This design was run with a modified .lib file in place of the original IHP SG13G2 PDK's. Gate delays, capacitances and power were changed (see the excerpt below), so these are not the results of the original IHP SG13G2. The PDK's .lef, .gds and wire RC files are unchanged.

==> config.mk <==
export PLATFORM = ihp-sg13g2
export DESIGN_NAME = sig_delay_meas
export DESIGN_NICKNAME = d
export VERILOG_FILES = /design/src/rtl/sig_delay_meas.sv
export SDC_FILE = /design/constraint.sdc
export NUM_CORES = 1
export LEC_CHECK = 0
export BUFFER_PORTS_ARGS = -buffer_cell sg13g2_buf_1
export CAP_MARGIN = 25
export CORE_ASPECT_RATIO = 0.9
export CORE_UTILIZATION = 57
export DETAILED_ROUTE_END_ITERATION = 7
export LIB_FILES = /design/modified/sg13g2_stdcell_typ_1p20V_25C.lib
export PLACE_DENSITY = 0.86
export SYNTH_ARGS = -nofsm -noshare
export SYNTH_HDL_FRONTEND = slang
export SYNTH_SLANG_ARGS = --single-unit
==> constraint.sdc <==
create_clock -name clk -period 1.7 [get_ports clk]
set_clock_uncertainty 0.05 [all_clocks]
set_input_delay 0.34 -clock clk [delete_from_list [all_inputs] [get_ports clk]]
set_output_delay 0.34 -clock clk [all_outputs]
set_load 0.01 [all_outputs]
==> src/rtl/sig_delay_meas.sv <==
// sig_delay_meas: in-line loop-back latency meter for a sample delay path.
// Blanks the path until its output has been quiet, injects one marker
// sample and counts sample strobes until the marker is seen coming back.
module sig_delay_meas #(
  parameter int WIDTH     = 12,
  parameter int QUIET_LEN = 16
) (
  input  logic             clk,
  input  logic             rst_n,
  input  logic             data_valid,
  input  logic [WIDTH-1:0] data_in,
  output logic [WIDTH-1:0] tx_data,
  input  logic [WIDTH-1:0] rx_data,
  input  logic             start,
  input  logic [WIDTH-2:0] threshold,
  input  logic [WIDTH-1:0] marker,
  input  logic [14:0]      timeout,
  output logic             busy,
  output logic             done,
  output logic             timed_out,
  output logic [14:0]      measured
);

  typedef enum logic [2:0] {
    S_IDLE  = 3'd0,
    S_QUIET = 3'd1,
    S_SEND  = 3'd2,
    S_WAIT  = 3'd3,
    S_FAIL  = 3'd4,
    S_END   = 3'd5
  } state_e;

  localparam logic [7:0]  QUIET_LEN_C = 8'(QUIET_LEN);
  localparam logic [14:0] CNT_MAX     = 15'h7FFF;

  // Magnitude of a signed sample; the most negative code saturates to the
  // largest positive magnitude so it still fits in WIDTH-1 bits.
  function automatic logic [WIDTH-2:0] sat_abs(input logic [WIDTH-1:0] v);
    logic [WIDTH-1:0] neg;
    neg = (~v) + {{(WIDTH-1){1'b0}}, 1'b1};
    if (!v[WIDTH-1]) begin
      sat_abs = v[WIDTH-2:0];
    end else if (v[WIDTH-2:0] == {(WIDTH-1){1'b0}}) begin
      sat_abs = {(WIDTH-1){1'b1}};
    end else begin
      sat_abs = neg[WIDTH-2:0];
    end
  endfunction

  state_e      state_q, state_d;
  logic [7:0]  quiet_q, quiet_d;
  logic [14:0] phase_q, phase_d;
  logic [14:0] limit_q, limit_d;
  logic [14:0] measured_q, measured_d;
  logic        timed_out_q, timed_out_d;

  logic        detect;
  logic [7:0]  quiet_nx;
  logic [14:0] phase_inc;

  // Return-sample detector and counter increments shared by the FSM.
  always_comb begin
    detect    = (sat_abs(rx_data) >= threshold);
    phase_inc = phase_q + 15'd1;
    if (detect) begin
      quiet_nx = 8'd0;
    end else begin
      quiet_nx = quiet_q + 8'd1;
    end
  end

  // State register together with the measurement counters and results.
  always_ff @(posedge clk or negedge rst_n) begin
    if (!rst_n) begin
      state_q     <= S_IDLE;
      quiet_q     <= 8'd0;
      phase_q     <= 15'd0;
      limit_q     <= 15'd0;
      measured_q  <= 15'd0;
      timed_out_q <= 1'b0;
    end else begin
      state_q     <= state_d;
      quiet_q     <= quiet_d;
      phase_q     <= phase_d;
      limit_q     <= limit_d;
      measured_q  <= measured_d;
      timed_out_q <= timed_out_d;
    end
  end

  // Next-state and counter update; only valid strobes advance anything.
  always_comb begin
    state_d     = state_q;
    quiet_d     = quiet_q;
    phase_d     = phase_q;
    limit_d     = limit_q;
    measured_d  = measured_q;
    timed_out_d = timed_out_q;
    case (state_q)
      S_IDLE: begin
        if (start) begin
          quiet_d     = 8'd0;
          phase_d     = 15'd0;
          timed_out_d = 1'b0;
          if (timeout == 15'd0) begin
            limit_d = CNT_MAX;
          end else begin
            limit_d = timeout;
          end
          state_d = S_QUIET;
        end else begin
          state_d = S_IDLE;
        end
      end
      S_QUIET: begin
        if (data_valid) begin
          phase_d = phase_inc;
          quiet_d = quiet_nx;
          // Quiet completion wins over a timeout on the same strobe.
          if (quiet_nx == QUIET_LEN_C) begin
            state_d = S_SEND;
          end else if (phase_inc == limit_q) begin
            state_d = S_FAIL;
          end else begin
            state_d = S_QUIET;
          end
        end else begin
          state_d = S_QUIET;
        end
      end
      S_SEND: begin
        if (data_valid) begin
          phase_d = 15'd0;
          state_d = S_WAIT;
        end else begin
          state_d = S_SEND;
        end
      end
      S_WAIT: begin
        if (data_valid) begin
          phase_d = phase_inc;
          // A return on the last allowed strobe still counts as a hit.
          if (detect) begin
            measured_d  = phase_inc;
            timed_out_d = 1'b0;
            state_d     = S_END;
          end else if (phase_inc == limit_q) begin
            state_d = S_FAIL;
          end else begin
            state_d = S_WAIT;
          end
        end else begin
          state_d = S_WAIT;
        end
      end
      S_FAIL: begin
        measured_d  = CNT_MAX;
        timed_out_d = 1'b1;
        state_d     = S_END;
      end
      S_END: begin
        state_d = S_IDLE;
      end
      default: begin
        state_d = S_IDLE;
      end
    endcase
  end

  // Output decode from the state register: path mux and status flags.
  always_comb begin
    tx_data = data_in;
    busy    = 1'b0;
    done    = 1'b0;
    case (state_q)
      S_IDLE: begin
        tx_data = data_in;
      end
      S_QUIET, S_WAIT, S_FAIL: begin
        tx_data = {WIDTH{1'b0}};
        busy    = 1'b1;
      end
      S_SEND: begin
        tx_data = marker;
        busy    = 1'b1;
      end
      S_END: begin
        tx_data = {WIDTH{1'b0}};
        done    = 1'b1;
      end
      default: begin
        tx_data = data_in;
      end
    endcase
  end

  assign timed_out = timed_out_q;
  assign measured  = measured_q;

endmodule

==> ihp-sg13g2_excerpts/config.mk <==
# Some lines of ihp-sg13g2/config.mk
# The design's config.mk overrides what is set with ?=.
export DONT_USE_CELLS += \
sg13g2_lgcp_1 \
sg13g2_sighold \
sg13g2_slgcp_1 \
sg13g2_dfrbp_2
export MIN_ROUTING_LAYER    ?= Metal2
export MAX_ROUTING_LAYER    ?= Metal5
==> ihp-sg13g2_excerpts/tech.lef <==
# Some lines of ihp-sg13g2/lef/sg13g2_tech.lef
LAYER Metal2
  TYPE ROUTING ;
  DIRECTION VERTICAL ;
  PITCH 0.48 ;
  WIDTH 0.20 ;
END Metal2
LAYER Metal3
  TYPE ROUTING ;
  DIRECTION HORIZONTAL ;
  PITCH 0.42 ;
  WIDTH 0.20 ;
END Metal3
LAYER Metal4
  TYPE ROUTING ;
  DIRECTION VERTICAL ;
  PITCH 0.48 ;
  WIDTH 0.20 ;
END Metal4
LAYER Metal5
  TYPE ROUTING ;
  DIRECTION HORIZONTAL ;
  PITCH 0.42 ;
  WIDTH 0.20 ;
END Metal5
# Some lines of ihp-sg13g2/lef/sg13g2_stdcell.lef
SITE CoreSite
  CLASS CORE ;
  SIZE 0.48 BY 3.78 ;
END CoreSite
==> ihp-sg13g2_excerpts/setRC.tcl <==
# Some lines of ihp-sg13g2/setRC.tcl
# Resistance in kohm and capacitance in pF, per um of wire. Final timing uses extracted values instead.
set_layer_rc -layer Metal2 -resistance 2.53519E-03 -capacitance 1.69121E-04
set_layer_rc -layer Metal3 -resistance 1.54329E-03 -capacitance 1.82832E-04
set_layer_rc -layer Metal4 -resistance 6.31424E-04 -capacitance 1.66454E-04
set_layer_rc -layer Metal5 -resistance 6.84051E-04 -capacitance 8.57431E-05
set_wire_rc -signal -resistance 2.07259E-03 -capacitance 1.73072E-04
set_wire_rc -clock -resistance 2.48603E-03 -capacitance 1.44812E-04
==> ihp-sg13g2_excerpts/modified/cells.lib <==
/* modified .lib: these are not the original PDK's values */
/* Excerpt of the modified library that the flow read. Cells: for some kinds of gate, the type with
   the most instances after synthesis of the first run. Some cells of the worst setup path after
   layout of the first run are included. Delay tables are given for some arcs of that path, cut to
   the rows and columns near its slews and loads. Of an arc's conditions, only those that set its
   delay on the path are kept. Further tables are examples, with their first few index points only.
   Other cells, attributes and tables are omitted. */
/* /design/modified/sg13g2_stdcell_typ_1p20V_25C.lib (modified) */
library (sg13g2_stdcell_typ_1p20V_25C) {
  delay_model : table_lookup;
  capacitive_load_unit (1,pf);
  leakage_power_unit : "1pW";
  time_unit : "1ns";
  voltage_unit : "1V";
  nom_voltage : 1.2;
  power_lut_template (POWER_7x7ds1) {
    variable_1 : input_transition_time;
    variable_2 : total_output_net_capacitance;
  }
  lu_table_template (TIMING_DELAY_7x7ds1) {
    variable_1 : input_net_transition;
    variable_2 : total_output_net_capacitance;
  }
  power_lut_template (passive_POWER_7x1ds1) {
    variable_1 : input_transition_time;
  }
  cell (sg13g2_a21oi_1) {
    area : 9.072;
    pin (Y) {
      direction : "output";
      function : "!((A1*A2)+B1)";
      timing () {
        related_pin : "A1";
        timing_sense : negative_unate;
        timing_type : combinational;
        cell_fall (TIMING_DELAY_7x7ds1) {
          index_1 ("0.0186, 0.0966");
          index_2 ("0.001, 0.0234");
          values ( \
            "0.0280359, 0.0953367", \
            "0.0487291, 0.125164" \
          );
        }
      }
    }
    pin (A1) {
      direction : "input";
      capacitance : 0.00352629;
    }
    pin (A2) {
      direction : "input";
      capacitance : 0.0035679;
    }
    pin (B1) {
      direction : "input";
      capacitance : 0.0033676;
    }
  }
  cell (sg13g2_a22oi_1) {
    area : 10.8486;
    cell_leakage_power : 244.402;
    pin (Y) {
      direction : "output";
      function : "!((A1*A2)+(B1*B2))";
    }
    pin (A1) {
      direction : "input";
      capacitance : 0.00363122;
    }
    pin (A2) {
      direction : "input";
      capacitance : 0.00362196;
    }
    pin (B1) {
      direction : "input";
      capacitance : 0.00355431;
    }
    pin (B2) {
      direction : "input";
      capacitance : 0.00352801;
    }
  }
  cell (sg13g2_and2_1) {
    area : 9.072;
    cell_leakage_power : 218.8;
    pin (X) {
      direction : "output";
      function : "(A*B)";
    }
    pin (A) {
      direction : "input";
      capacitance : 0.00231373;
    }
    pin (B) {
      direction : "input";
      capacitance : 0.00230787;
    }
  }
  cell (sg13g2_and3_1) {
    area : 12.7008;
    pin (X) {
      direction : "output";
      function : "(A*B*C)";
      timing () {
        related_pin : "C";
        timing_sense : positive_unate;
        timing_type : combinational;
        cell_rise (TIMING_DELAY_7x7ds1) {
          index_1 ("0.0186, 0.0966");
          index_2 ("0.001, 0.0234");
          values ( \
            "0.096788, 0.167625", \
            "0.12408, 0.19553" \
          );
        }
      }
    }
    pin (A) {
      direction : "input";
      capacitance : 0.00230751;
    }
    pin (B) {
      direction : "input";
      capacitance : 0.00228811;
    }
    pin (C) {
      direction : "input";
      capacitance : 0.00229546;
    }
  }
  cell (sg13g2_buf_1) {
    area : 7.2576;
    cell_leakage_power : 179.817;
    pin (X) {
      direction : "output";
      function : "A";
      timing () {
        related_pin : "A";
        timing_sense : positive_unate;
        timing_type : combinational;
        cell_fall (TIMING_DELAY_7x7ds1) {
          index_1 ("0.0186, 0.0966");
          index_2 ("0.0234, 0.039");
          values ( \
            "0.0712081, 0.0942308", \
            "0.0938098, 0.116876" \
          );
        }
      }
    }
    pin (A) {
      direction : "input";
      capacitance : 0.00187861;
    }
  }
  cell (sg13g2_dfrbpq_1) {
    area : 48.9888;
    cell_leakage_power : 510.516;
    pin (Q) {
      direction : "output";
      function : "IQ";
      timing () {
        related_pin : "CLK";
        timing_sense : non_unate;
        timing_type : rising_edge;
        cell_rise (TIMING_DELAY_7x7ds1) {
          index_1 ("0.0186, 0.0966, 0.174");
          index_2 ("0.001, 0.0234");
          values ( \
            "0.0937872, 0.132934", \
            "0.11633, 0.155821", \
            "0.131731, 0.17115" \
          );
        }
      }
    }
    pin (CLK) {
      direction : "input";
      capacitance : 0.00238192;
      internal_power () {
        rise_power (passive_POWER_7x1ds1) {
          index_1 ("0.0186, 0.0966");
          values ( \
            "0.00839557, 0.00810198" \
          );
        }
      }
    }
    pin (D) {
      direction : "input";
      capacitance : 0.00122087;
    }
    pin (RESET_B) {
      direction : "input";
      capacitance : 0.00437453;
    }
    ff (IQ,IQN) {
      clear : "RESET_B'";
      clocked_on : "CLK";
      next_state : "D";
    }
  }
  cell (sg13g2_inv_1) {
    area : 5.4432;
    cell_leakage_power : 102.695;
    pin (Y) {
      direction : "output";
      function : "!(A)";
      timing () {
        related_pin : "A";
        timing_sense : negative_unate;
        timing_type : combinational;
        cell_rise (TIMING_DELAY_7x7ds1) {
          index_1 ("0.0186, 0.0966, 0.174");
          index_2 ("0.001, 0.0234");
          values ( \
            "0.0211816, 0.0874438", \
            "0.0410284, 0.1312", \
            "0.0509431, 0.165861" \
          );
        }
      }
    }
    pin (A) {
      direction : "input";
      capacitance : 0.0026954;
    }
  }
  cell (sg13g2_mux2_1) {
    area : 18.144;
    cell_leakage_power : 367.045;
    pin (X) {
      direction : "output";
      function : "(!S*A0)+(S*A1)";
      timing () {
        related_pin : "S";
        timing_sense : negative_unate;
        timing_type : combinational;
        when : "(A0 * !A1)";
        cell_fall (TIMING_DELAY_7x7ds1) {
          index_1 ("0.0966, 0.174, 0.3294");
          index_2 ("0.001, 0.0234");
          values ( \
            "0.103195, 0.142798", \
            "0.11596, 0.155492", \
            "0.134269, 0.173858" \
          );
        }
      }
      internal_power () {
        related_pin : "S";
        rise_power (POWER_7x7ds1) {
          index_1 ("0.0186, 0.0966");
          index_2 ("0.001, 0.0234");
          values ( \
            "0.00798756, 0.00832249", \
            "0.00790718, 0.00822512" \
          );
        }
      }
    }
    pin (A0) {
      direction : "input";
      capacitance : 0.00264152;
    }
    pin (A1) {
      direction : "input";
      capacitance : 0.00274038;
    }
    pin (S) {
      direction : "input";
      capacitance : 0.00479779;
    }
  }
  cell (sg13g2_nand2_1) {
    area : 7.2576;
    cell_leakage_power : 103.994;
    pin (Y) {
      direction : "output";
      function : "!(A*B)";
    }
    pin (A) {
      direction : "input";
      capacitance : 0.00343426;
    }
    pin (B) {
      direction : "input";
      capacitance : 0.00354396;
    }
  }
  cell (sg13g2_nand3_1) {
    area : 9.072;
    pin (Y) {
      direction : "output";
      function : "!(A*B*C)";
      timing () {
        related_pin : "B";
        timing_sense : negative_unate;
        timing_type : combinational;
        cell_fall (TIMING_DELAY_7x7ds1) {
          index_1 ("0.0966, 0.174");
          index_2 ("0.001, 0.0234");
          values ( \
            "0.0467875, 0.131608", \
            "0.0568978, 0.15022" \
          );
        }
      }
    }
    pin (A) {
      direction : "input";
      capacitance : 0.00342693;
    }
    pin (B) {
      direction : "input";
      capacitance : 0.00358129;
    }
    pin (C) {
      direction : "input";
      capacitance : 0.00354521;
    }
  }
  cell (sg13g2_nor2_1) {
    area : 7.2576;
    cell_leakage_power : 168.335;
    pin (Y) {
      direction : "output";
      function : "!(A+B)";
    }
    pin (A) {
      direction : "input";
      capacitance : 0.00340556;
    }
    pin (B) {
      direction : "input";
      capacitance : 0.00326935;
    }
  }
  cell (sg13g2_nor3_1) {
    area : 9.072;
    pin (Y) {
      direction : "output";
      function : "!(A+B+C)";
      timing () {
        related_pin : "C";
        timing_sense : negative_unate;
        timing_type : combinational;
        cell_rise (TIMING_DELAY_7x7ds1) {
          index_1 ("0.0186, 0.0966, 0.174");
          index_2 ("0.001, 0.0234");
          values ( \
            "0.0324323, 0.150983", \
            "0.0471575, 0.168339", \
            "0.0568746, 0.186232" \
          );
        }
      }
    }
    pin (A) {
      direction : "input";
      capacitance : 0.0033723;
    }
    pin (B) {
      direction : "input";
      capacitance : 0.00338493;
    }
    pin (C) {
      direction : "input";
      capacitance : 0.00324661;
    }
  }
  cell (sg13g2_o21ai_1) {
    area : 9.072;
    cell_leakage_power : 239.35;
    pin (Y) {
      direction : "output";
      function : "!((A1+A2)*B1)";
      timing () {
        related_pin : "A2";
        timing_sense : negative_unate;
        timing_type : combinational;
        cell_rise (TIMING_DELAY_7x7ds1) {
          index_1 ("0.0186, 0.0966, 0.174");
          index_2 ("0.001, 0.0234");
          values ( \
            "0.0637473, 0.235837", \
            "0.0958082, 0.274671", \
            "0.118311, 0.312607" \
          );
        }
      }
      internal_power () {
        related_pin : "B1";
        rise_power (POWER_7x7ds1) {
          index_1 ("0.0186, 0.0966, 0.174");
          index_2 ("0.001, 0.0234, 0.039");
          values ( \
            "0.00131187, 0.00170969, 0.00170378", \
            "0.00119306, 0.00152686, 0.00155704", \
            "0.00130792, 0.0014148, 0.00152043" \
          );
        }
      }
    }
    pin (A1) {
      direction : "input";
      capacitance : 0.00370871;
    }
    pin (A2) {
      direction : "input";
      capacitance : 0.00367466;
    }
    pin (B1) {
      direction : "input";
      capacitance : 0.00353059;
    }
  }
  cell (sg13g2_or2_1) {
    area : 9.072;
    cell_leakage_power : 195.321;
    pin (X) {
      direction : "output";
      function : "(A+B)";
    }
    pin (A) {
      direction : "input";
      capacitance : 0.00283906;
    }
    pin (B) {
      direction : "input";
      capacitance : 0.00264169;
    }
  }
  cell (sg13g2_or4_1) {
    area : 14.5152;
    pin (X) {
      direction : "output";
      function : "(A+B+C+D)";
      timing () {
        related_pin : "A";
        timing_sense : positive_unate;
        timing_type : combinational;
        cell_fall (TIMING_DELAY_7x7ds1) {
          index_1 ("0.0186, 0.0966, 0.174");
          index_2 ("0.001, 0.0234, 0.039");
          values ( \
            "0.108068, 0.158509, 0.182326", \
            "0.123256, 0.173684, 0.197918", \
            "0.134211, 0.185003, 0.209033" \
          );
        }
      }
    }
    pin (A) {
      direction : "input";
      capacitance : 0.00297603;
    }
    pin (B) {
      direction : "input";
      capacitance : 0.00287172;
    }
    pin (C) {
      direction : "input";
      capacitance : 0.00283405;
    }
    pin (D) {
      direction : "input";
      capacitance : 0.00273963;
    }
  }
  cell (sg13g2_xnor2_1) {
    area : 14.5152;
    cell_leakage_power : 307.732;
    pin (Y) {
      direction : "output";
      function : "!(A^B)";
      timing () {
        related_pin : "A";
        timing_sense : non_unate;
        timing_type : combinational;
        cell_rise (TIMING_DELAY_7x7ds1) {
          index_1 ("0.0186, 0.0966");
          index_2 ("0.001, 0.0234");
          values ( \
            "0.0348135, 0.119306", \
            "0.0524402, 0.139893" \
          );
        }
      }
    }
    pin (A) {
      direction : "input";
      capacitance : 0.00500339;
    }
    pin (B) {
      direction : "input";
      capacitance : 0.0045286;
    }
  }
}
(results with the modified .lib)
**Word-level counts from Yosys, hierarchy flattened**

Cells that the tools add are included.

- Bits in registers: 57
- Bits of input ports: 66

- Add/sub/neg operators: 3
- Order comparisons: 1
- Equality and inequality tests: 13
- Mux-type cells: 30
- Bitwise operators: 1
- Reductions and logical operators: 15

Operator list:

| cell | count |
|---|---|
| 2-to-1 mux 15 bit | 6 |
| one-hot mux 15 bit (3 select lines) | 1 |
| one-hot mux 15 bit (2 select lines) | 1 |
| 2-to-1 mux 8 bit | 3 |
| one-hot mux 12 bit (2 select lines) | 1 |
| 2-to-1 mux 11 bit | 2 |
| 2-to-1 mux 3 bit | 6 |
| one-hot mux 8 bit (2 select lines) | 1 |
| adder 15 x 1 -> 15 bit, second input constant | 1 |
| == test 15 bit | 1 |
| zero test 15 bit | 1 |
| one-hot mux 3 bit (5 select lines) | 1 |
| adder 11 x 1 -> 11 bit, second input constant | 1 |
| greater-or-equal comparator 11 bit | 1 |
| zero test 11 bit | 1 |
| inverter 11 bit | 1 |
| inequality test 2 bit, second input constant | 5 |
| adder 8 x 1 -> 8 bit, second input constant | 1 |
| == test 8 x 5 -> 1 bit, second input constant | 1 |
| AND reduction 4 bit | 2 |
| OR reduction 4 bit | 2 |
| 2-to-1 mux 1 bit | 7 |
| == test 3 x 2 -> 1 bit, second input constant | 2 |
| == test 3 bit, second input constant | 2 |
| other kinds (9) | 12 |

**Longest topological paths before layout**

Gate-level depths: netlist of the first run.

- Depth after elaboration: 10
- Depth in mapped cells: 13

**Worst setup path before layout of the first run**

No wires, ideal clock.

- Kind: input -> register
- Start point: input rx_data[0]
- End point: register measured_q[14], in the netlist measured[14]
- Library setup time: 0.068 ns
- Arrival: 1.392 ns
- Data required time: 1.582 ns
- Setup slack: 0.190 ns
- Stages: 13
- Buffers on the path: 4
- Path through: buf_2 or4_1 buf_2 nor3_1 mux2_1 o21ai_1 and3_1 a21oi_1 nor2_2 nand3_1 buf_2 buf_4 mux2_1

- Longest elaborated chain between the ends: 7
- Elaborated cells on any way between the ends: 8
- Those cells by class: add/sub: 1; order compare: 1; eq/ne: 1; mux: 2; bitwise: 1; reduce/logical: 2

Ends and longest elaborated chain:

| what | line | text |
|---|---|---|
| start, declared | 13 | `input logic [WIDTH-1:0] rx_data,` |
| inverter 11 bit | 40 | `neg = (~v) + {{(WIDTH-1){1'b0}}, 1'b1};` |
| adder 11 x 1 -> 11 bit | 40 |  |
| 2-to-1 mux 11 bit | 43 | `end else if (v[WIDTH-2:0] == {(WIDTH-1){1'b0}}) begin` |
| 2-to-1 mux 11 bit * | 41 | `if (!v[WIDTH-1]) begin` |
| greater-or-equal comparator 11 bit * | 63 | `detect = (sat_abs(rx_data) >= threshold);` |
| inequality test 2 bit (no line) * | -- |  |
| AND reduction 3 bit (no line) * | -- |  |
| end signal, assigned | 86 | `measured_q <= measured_d;` |
| end, declared | 54 | `logic [14:0] measured_q, measured_d;` |

Mark *: on every way between the ends. The rest lies on a longest branch, timed or not.
A chain may end at the register's enable or synchronous reset.

**Worst setup path in the final report of the first run**

- Start point: input rx_data[4]
- End point: register measured_q[13], in the netlist measured[13]

Same word-level chain as after synthesis.

**Cells and area after synthesis of the first run, for the excerpt's cell types**

Cells by type:

| cell type | count | area (sq um) |
|---|---|---|
| dfrbpq_1 | 57 | 2,792.4 |
| inv_1 | 56 | 304.8 |
| o21ai_1 | 55 | 499.0 |
| buf_1 | 44 | 319.3 |
| nand2_1 | 37 | 268.5 |
| mux2_1 | 34 | 616.9 |
| a22oi_1 | 33 | 358.0 |
| nor2_1 | 32 | 232.2 |
| a21oi_1 | 30 | 272.2 |
| nor3_1 | 19 | 172.4 |
| nand3_1 | 18 | 163.3 |
| xnor2_1 | 15 | 217.7 |
| or2_1 | 9 | 81.6 |
| and2_1 | 7 | 63.5 |
| or4_1 | 5 | 72.6 |
| and3_1 | 4 | 50.8 |
| types not in the excerpt (16) | 125 | 1,495.1 |
| all cells | 580 | 7,980.3 |

**Worst setup path after layout of the first run, arc by arc**

Extracted parasitics: loads include the wires, and delays are computed at the effective capacitance, not at the whole load.

- Kind: input -> register
- Input arrival: 0.3400 ns

Arcs:

| cell type | arc | edge in and out | input wire delay (ns) | input transition (ns) | output load (pF) | arc delay (ns) | arrival at the output (ns) |
|---|---|---|---|---|---|---|---|
| buf_1 | A to X | fall to fall | 0.0000 | 0.0001 | 0.0373 | 0.0860 | 0.4260 |
| or4_1 | A to X | fall to fall | 0.0004 | 0.0794 | 0.0145 | 0.1502 | 0.5765 |
| nor3_1 | C to Y | fall to rise | 0.0002 | 0.0459 | 0.0158 | 0.1165 | 0.6932 |
| mux2_1 | S to X | rise to fall | 0.0001 | 0.1344 | 0.0051 | 0.1166 | 0.8099 |
| o21ai_1 | A2 to Y | fall to rise | 0.0000 | 0.0240 | 0.0036 | 0.0858 | 0.8958 |
| and3_1 | C to X | rise to rise | 0.0000 | 0.0777 | 0.0046 | 0.1290 | 1.0248 |
| a21oi_1 | A1 to Y | rise to fall | 0.0000 | 0.0354 | 0.0158 | 0.0782 | 1.1030 |
| nor2_2 | B to Y | fall to rise | 0.0002 | 0.0766 | 0.0422 | 0.1060 | 1.2092 |
| nand3_1 | B to Y | rise to fall | 0.0007 | 0.1107 | 0.0117 | 0.0898 | 1.2996 |
| buf_1 | A to X | fall to fall | 0.0002 | 0.0724 | 0.0390 | 0.1094 | 1.4092 |
| mux2_1 | S to X | fall to rise | 0.0007 | 0.0830 | 0.0045 | 0.0923 | 1.5022 |

- Arrival: 1.5022 ns
- Data required time: 1.7735 ns
- Setup slack: 0.2713 ns

(results with the modified .lib)
==> results.txt, run 1 <==
leading cell type in the layout, fill and taps excluded: buf_1
H-tree depth: 4
RSZ-0062 raised after global routing: false
Worst-Skew Late Latency: 0.19 ns
Post-Route WL: 16.10 mm
Initial Util: 58.57%
first-pass iteration count of the detailed router: 5
Post-route DRC: 0
die width: 159.7 um
cts hold-fix bufs: 0
fraction of layout cells with a size suffix above 1: 3.245%
number of max-cap violations: 0
global-route usage over all layers: 9.665%
CTS Root Cell: buf_4
total chip power: 0.003575 W
CTS resizes: 0
HP Class: flop to flop
Crit path required time: 1.77 ns
die area: 23520 um^2
LEAKAGE: 519.3 nW
fmax: 0.6999 GHz
total clock sinks: 57
Layout area overhead: 10.78%
CP Max Fanout: 8
GRT overflow: 0
Syn Inst Count: 580
final slew viol count: 0
antenna viol nets, final: 0
number of nets in the layout: 739
vias in the first global route: 4355
final setup vio count: 0
Vias: 4330
Seq/Total Area, Yosys: 34.99%
R2R Setup Slk: 0.27 ns
final setup TNS: 0 ns
synth warn: 1
Max Root-Sink Buffers: 2
period utilization: 84.04%
Post-Syn Area: 7982 um^2
wire length per cell: 23.74 um
hold_ws: 0.1494 ns
CTS tree: built
initial antenna violation count: 0
hpwl dp: 13.03 mm
most frequent cells in the layout: buf_1, inv_1, dfrbpq_1
Setup CP Type: input pin to flop
status: finished with violations
ys flop type: dfrbpq_1
Critical-path top delay cell: or4_1
area of the multi-input gates: 4327 um^2
Post CTS Setup Buffer Count: 0
CP Capture Type: flop
Clock Pin Slew Worst Setup and Hold Paths: 0.02 ns
R2R depth: 10
Ports: 96
Reg area: 2792 um^2
GP Congestion: 0.6068
Slew @ Worst Pin: 0.2322 ns
# fillers: 703
register bit total from synthesis: 57
Top delay family on crit path: simple AND/OR/NAND/NOR gates
Antenna diodes: 0
global-route wire length before repair: 26.91 mm
Mapped Nets: 646
Worst path depth: 11
Tmin final: 1.429 ns
Slew headroom: 90.74%
Hold Fails Final Rpt: 0
worst IR drop on VDD: 7.906 mV
Cells on Worst Hold Path: 2
max-fanout violation count: 1
synth unique cells: 32
routed vias/inst: 6.386
IO Port Bufs: 95
Std-Cell Rows: 29
crit path DAT: 1.50 ns
pin count of the biggest net entering global routing: 17
startpoint types: input pin
PwrDens: 404.4 nW/um^2
# Taps: 0
violated checks: max-fanout violations
drt initial violations: 341
slowest stage delay, CP: 0.15 ns
CTS buffer count: 17
Buf/Inv on CP: 2
CP Cell Sequence: buf_1 -> or4_1 -> nor3_1 -> mux2_1 -> o21ai_1 -> and3_1 -> a21oi_1 -> nor2_2 -> nand3_1 -> buf_1 -> mux2_1
Placeable Area: 13630 um^2
Mean Syn Cell Area: 13.76 um^2
Die H: 147.3 um
-- final timing paths --
| check | startpoint | to |
|---|---|---|
| min | timed_out | timed_out |
| max | rx_data[4] | measured[13] |
| max reg2reg | phase_q[2] | state_q[0] |
| min reg2reg | timed_out | timed_out |
| min in group asynchronous | rst_n | measured[12] |
| max in group asynchronous | rst_n | limit_q[0] |
-- state kept, by name (all words and copies together), names as in the netlist --
register,count
quiet_q,8
state_q,3
timed_out,1
phase_q,15
measured,15
limit_q,15
-- power by group --
| part | internal, W | switching, W |
|---|---|---|
| Clock | 0.000599 | 0.000362 |
| Sequential | 0.00168 | 0.000153 |
| Combinational | 0.000337 | 0.000442 |
| Total | 0.00262 | 0.000957 |
-- Yosys cell counts, drive strengths merged (5+ instances only) --
cell	number	area, um^2
dfrbpq	57	2792
xnor2	15	217.7
nand2	37	268.5
buf	62	557.0
mux2	34	616.9
inv	56	304.8
nor2b	10	90.72
or2	9	81.65
nor3	20	188.7
nand3b	8	101.6
xor2	15	217.7
nor4	13	174.2
nand2b	28	254.0
o21ai	55	499.0
or4	5	72.58
nand3	18	163.3
a21oi	30	272.2
nor2	33	243.1
a221oi	7	101.6
and2	7	63.50
nand4	9	97.98
a21o	12	152.4
a22oi	33	358.0
-- cell type report --
class	count	share of cell area [%]
multi-input cells	405	48.94
flip-flops and latches	57	31.58
repair buffers	136	11.16
clock buffers	17	4.433
inverters	56	3.448
clock inverters	7	0.4309
-- per-stage QoR --
step           area (um^2)  utilization, %  instances  setup slack [ns]
3_5_place_dp          8412           61.72        654           0.08644
2_1_floorplan         7982               -        580            0.1899
4_1_cts               8842           64.88        678            0.2912
5_1_grt               8842           64.88        678            0.1688
3_3_place_gp          8412           61.72        654            0.1276
6_report              8842           64.88        678            0.2713
-- worst reg2reg max path: stages (launching register included) --
cell and delay (ns):
dfrbpq_1 0.15, nand4_1 0.22, buf_1 0.11, nor3_2 0.16, a21oi_1 0.09, nor4_1 0.10
nand4_1 0.08, nor4_2 0.18, nand3_1 0.09, o21ai_1 0.06, a21oi_1 0.07
-- per-layer routing --
layer,wire length [um],global-route usage (%)
Metal4,702,0.01963
Metal2,7710,23.95
Metal5,4,0
Metal3,7681,15.74
-- cells by family after synthesis --
group                  share of synthesized area (%)
AO/OA/AOI/OAI                                  17.33
XOR/XNOR                                       5.457
buffers and inverters                          10.80
flip-flops                                     34.99
multiplexers                                   7.730
AND/OR/NAND/NOR                                23.69
Note: power is estimated with default switching activity, not from simulation.
==> run 2: changes to the inputs <==
==> constraint.sdc (replaced) <==
create_clock -name clk -period 1.4 [get_ports clk]
set_clock_uncertainty 0.05 [all_clocks]
set_input_delay 0.28 -clock clk [delete_from_list [all_inputs] [get_ports clk]]
set_output_delay 0.28 -clock clk [all_outputs]
set_load 0.01 [all_outputs]
(results with the modified .lib)
==> results.txt, run 2 (synthesized netlist as in run 1, its figures left out) <==
Net Sw Frac: 26.83%
P_int: 0.003187 W
IO Port Bufs: 95
R2R Setup Slk: 0.17 ns
Slew @ Worst Pin: 0.1985 ns
hold endpoint: quiet_q[3]
Setup CP Type: input pin to flop
final setup vio count: 0
CTS Root Cell: buf_4
Initial Util: 58.57%
hold_ws: 0.1485 ns
CTS resizes: 0
Critical-path top delay cell: or4_1
Reg area: 2792 um^2
Slew headroom: 92.08%
hpwl dp: 12.98 mm
crit path DAT: 1.36 ns
HP Class: flop to flop
NetSw: 0.001169 W
placed insts: 671
number of nets in the layout: 756
Post-route DRC: 0
leading cell type in the layout, fill and taps excluded: buf_1
die width: 159.7 um
fmax: 0.7749 GHz
global-route usage over all layers: 9.345%
Vias: 4337
startpoint types: input pin
Cells on Worst Hold Path: 2
total clock sinks: 57
first-pass iteration count of the detailed router: 4
initial antenna violation count: 0
R2R depth: 9
max-fanout violation count: 1
CP Cell Sequence: buf_1 -> or4_1 -> nor3_2 -> mux2_1 -> o21ai_1 -> and3_1 -> a21oi_2 -> nor2_2 -> nand3_1 -> buf_1 -> mux2_1
antenna viol nets, final: 0
Ports: 96
Post CTS Setup Buffer Count: 0
number of max-cap violations: 0
worst IR drop on VDD: 9.231 mV
area of the multi-input gates: 4340 um^2
CTS tree: built
routed vias/inst: 6.240
Tmin final: 1.291 ns
die area: 23520 um^2
violated checks: max-fanout violations
CTS buffer count: 17
LEAKAGE: 505.1 nW
Placeable Area: 13630 um^2
fraction of layout cells with a size suffix above 1: 4.460%
H-tree depth: 4
status: finished with violations
CP Capture Type: flop
Hold Fails Final Rpt: 0
pre-CTS WS: -0.06746 ns
Die H: 147.3 um
Crit path required time: 1.47 ns
PwrDens: 484.6 nW/um^2
RSZ-0062 raised after global routing: false
cts hold-fix bufs: 0
RR Startpoint: phase_q[2]
period utilization: 92.18%
Post-Route WL: 16.01 mm
Max Root-Sink Buffers: 2
Worst-Skew Late Latency: 0.19 ns
final setup TNS: 0 ns
Std-Cell Rows: 29
Comb power frac: 22.1%
Cell Count, Final, Fillers Out: 695
final slew viol count: 0
CP Max Fanout: 7
RR Endpoint: state_q[2]
Clock Pin Slew Worst Setup and Hold Paths: 0.02 ns
Layout area overhead: 12.64%
# Taps: 0
wire length per cell: 23.03 um
GRT overflow: 0
Antenna diodes: 0
Util after Layout: 65.97%
slowest stage delay, CP: 0.17 ns
Worst Min Path Start: quiet_q[3]
sequential power share: 51.2%
pin count of the biggest net entering global routing: 17
crit path from: rx_data[2]
drt initial violations: 373
global-route wire length before repair: 25.96 mm
vias in the first global route: 4259
clock share of power: 26.7%
GP Congestion: 0.5868
final setup margin: 0.1094 ns
# fillers: 708
most frequent cells in the layout: buf_1, inv_1, dfrbpq_1
[run 2: power groups by stage]
stage	Sequential [W]	Clock, W	Combinational (W)
floorplan	0.00218	0	0.000751
global placement	0.00222	0	0.000903
detailed placement	0.00224	0	0.000949
CTS	0.00223	0.00118	0.000964
global route	0.00227	0.00125	0.00108
finish	0.00223	0.00116	0.000961
[run 2: layout make-up]
cell class                 instances  share of cell area, %
timing repair buffer             153                  12.49
sequential                        57                  31.06
clock inverter                     7                 0.4238
multi-input combinational        405                  48.27
inverter                          56                  3.391
clock buffer                      17                  4.359
[run 2: layer usage]
layer | GRT usage (%) | wire length, um | vias to the layer above
Metal2 | 22.96 | 7950 | 1962
Metal1 | - | - | 2246
Metal4 | 0.05888 | 577 | 0
Metal3 | 15.32 | 7482 | 129
Metal5 | 0 | 0 | -
[run 2: stage by stage]
stage	cell area, um^2	power [W]
4_1_cts	8989	0.004378
3_5_place_dp	8559	0.003190
2_1_floorplan	7994	0.002931
6_report	8990	0.004356
5_1_grt	8990	0.004600
3_3_place_gp	8559	0.003126
[run 2: critical path, delay by kind of cell]
kind | cells | cell delay, ns
buffers and inverters | 2 | 0.16
AOI/OAI and AO/OA | 2 | 0.18
muxes | 2 | 0.19
and+or+nand+nor | 5 | 0.53
[run 2: worst max-delay path by stage]
stage,end,slack [ns],cells past startpoint
after floorplan,measured[14],0.008,13
after global placement,measured[12],0.04,11
after CTS,tx_data[0],0.11,7
final,measured[12],0.11,11
after global routing,measured[12],0.02,11
after detailed placement,measured[13],-0.07,11
==> run 3: changes to the inputs <==
--- a/config.mk
+++ b/config.mk
@@ -8,6 +8,7 @@
 export BUFFER_PORTS_ARGS = -buffer_cell sg13g2_buf_1
 export CAP_MARGIN = 25
 export CORE_ASPECT_RATIO = 0.9
+export CORE_MARGIN = 22
 export CORE_UTILIZATION = 57
 export DETAILED_ROUTE_END_ITERATION = 7
 export LIB_FILES = /design/modified/sg13g2_stdcell_typ_1p20V_25C.lib
(results with the modified .lib)
==> results.txt, run 3 (synthesized netlist as in run 1, its figures left out) <==
Antenna diodes: 0
global-route wire length before repair: 26.52 mm
Setup CP Type: flop to output pin
Die H: 156.3 um
period utilization: 92.65%
final slew viol count: 0
pre-CTS WS: 0.01015 ns
Placeable Area: 13630 um^2
Post CTS Setup Buffer Count: 0
cts hold-fix bufs: 0
worst IR drop on VDD: 10.67 mV
most frequent cells in the layout: buf_1, inv_1, dfrbpq_1
Crit path required time: 1.07 ns
H-tree depth: 4
CTS buffer count: 17
Slew headroom: 92.20%
Clock Pin Slew Worst Setup and Hold Paths: 0.02 ns
violated checks: max-fanout violations
total clock sinks: 57
final setup vio count: 0
first-pass iteration count of the detailed router: 4
Buf/Inv on CP: 5
vias in the first global route: 4247
final instance area: 9005 um^2
crit path DAT: 0.97 ns
CTS Root Cell: buf_4
Worst-Skew Late Latency: 0.19 ns
slowest stage delay, CP: 0.14 ns
CP Capture Type: output pin
Layout area overhead: 12.82%
number of max-cap violations: 0
CTS resizes: 0
Post-Route WL: 16.61 mm
Tmin final: 1.297 ns
routed vias/inst: 6.377
hpwl dp: 13.57 mm
cell mode on critical path: buf_1
Initial Util: 58.57%
Ports: 96
GRT overflow: 0
Vias: 4451
initial antenna violation count: 0
final setup margin: 0.1029 ns
# Taps: 0
RSZ-0062 raised after global routing: false
PwrDens: 482.5 nW/um^2
die width: 168.7 um
fraction of layout cells with a size suffix above 1: 3.868%
wire length per cell: 23.79 um
Std-Cell Rows: 29
HP Class: flop to flop
Post-route DRC: 0
number of nets in the layout: 759
Util after Layout: 66.08%
fmax: 0.7710 GHz
CTS tree: built
GP Congestion: 0.6370
Hold Fails Final Rpt: 0
global-route usage over all layers: 8.641%
status: finished with violations
# fillers: 701
die area: 26370 um^2
leading cell type in the layout, fill and taps excluded: buf_1
Max Root-Sink Buffers: 2
final setup TNS: 0 ns
Top delay family on crit path: buffers and inverters
Slew @ Worst Pin: 0.1957 ns
IO Port Bufs: 95
CP Max Fanout: 8
Area after DPL: 8575 um^2
max-fanout violation count: 1
area of the multi-input gates: 4340 um^2
pin count of the biggest net entering global routing: 17
Reg area: 2792 um^2
CP Cell Sequence: buf_1 -> inv_1 -> nor2_1 -> buf_1 -> a22oi_1 -> inv_1 -> buf_1
drt initial violations: 287
Critical-path top delay cell: buf_1
LEAKAGE: 503.3 nW
antenna viol nets, final: 0
startpoint types: flop
total chip power: 0.004345 W
-- run 3: stage by stage --
| step | std cells | hold slack [ns] |
|---|---|---|
| 3_3_place_gp | 674 | 0.1361 |
| 3_5_place_dp | 674 | 0.1351 |
| 5_1_grt | 698 | 0.1441 |
| 4_1_cts | 698 | 0.1379 |
| 2_1_floorplan | 580 | 0.1316 |
| 6_report | 698 | 0.1382 |
-- run 3: worst paths after layout --
| check | start | to | slack, ns | cells after the start |
|---|---|---|---|---|
| max in group asynchronous | rst_n | limit_q[5] | 0.74 | 4 |
| worst max-delay path | state_q[1] | tx_data[4] | 0.10 | 7 |
| worst min-delay path | timed_out | timed_out | 0.14 | 2 |
| worst max register to register | phase_q[2] | state_q[0] | 0.12 | 10 |
| worst min register to register | timed_out | timed_out | 0.14 | 2 |
| min in group asynchronous | rst_n | measured[11] | 0.21 | 1 |
-- run 3: area by class of cell --
type                    count  share of cell area [%]
clock buffers              17                   4.352
clock inverters             7                  0.4231
inverters                  56                   3.385
multi-input cells         405                   48.20
repair buffers            156                   12.63
flip-flops and latches     57                   31.01
-- run 3: metal layers --
metal   wire length (um)  GRT usage (%)
Metal5                 0              0
Metal4               782         0.1579
Metal3              7766          13.48
Metal2              8056          21.98
-- run 3: worst reg2reg max path, stage delays in order, from the launching register on --
cell      delay [ns]
dfrbpq_1        0.17
nand4_1         0.13
buf_1           0.12
nor3_2          0.10
a21oi_1         0.07
nor4_1          0.11
nand4_1         0.08
nor4_2          0.17
nand3_1         0.08
o21ai_1         0.06
a21oi_1         0.06
-- run 3: where the power goes --
group	internal, W	switching, W	total, W
registers	0.00204	0.000196	0.00224
clock network	0.000727	0.000419	0.00115
logic	0.000416	0.000543	0.000959
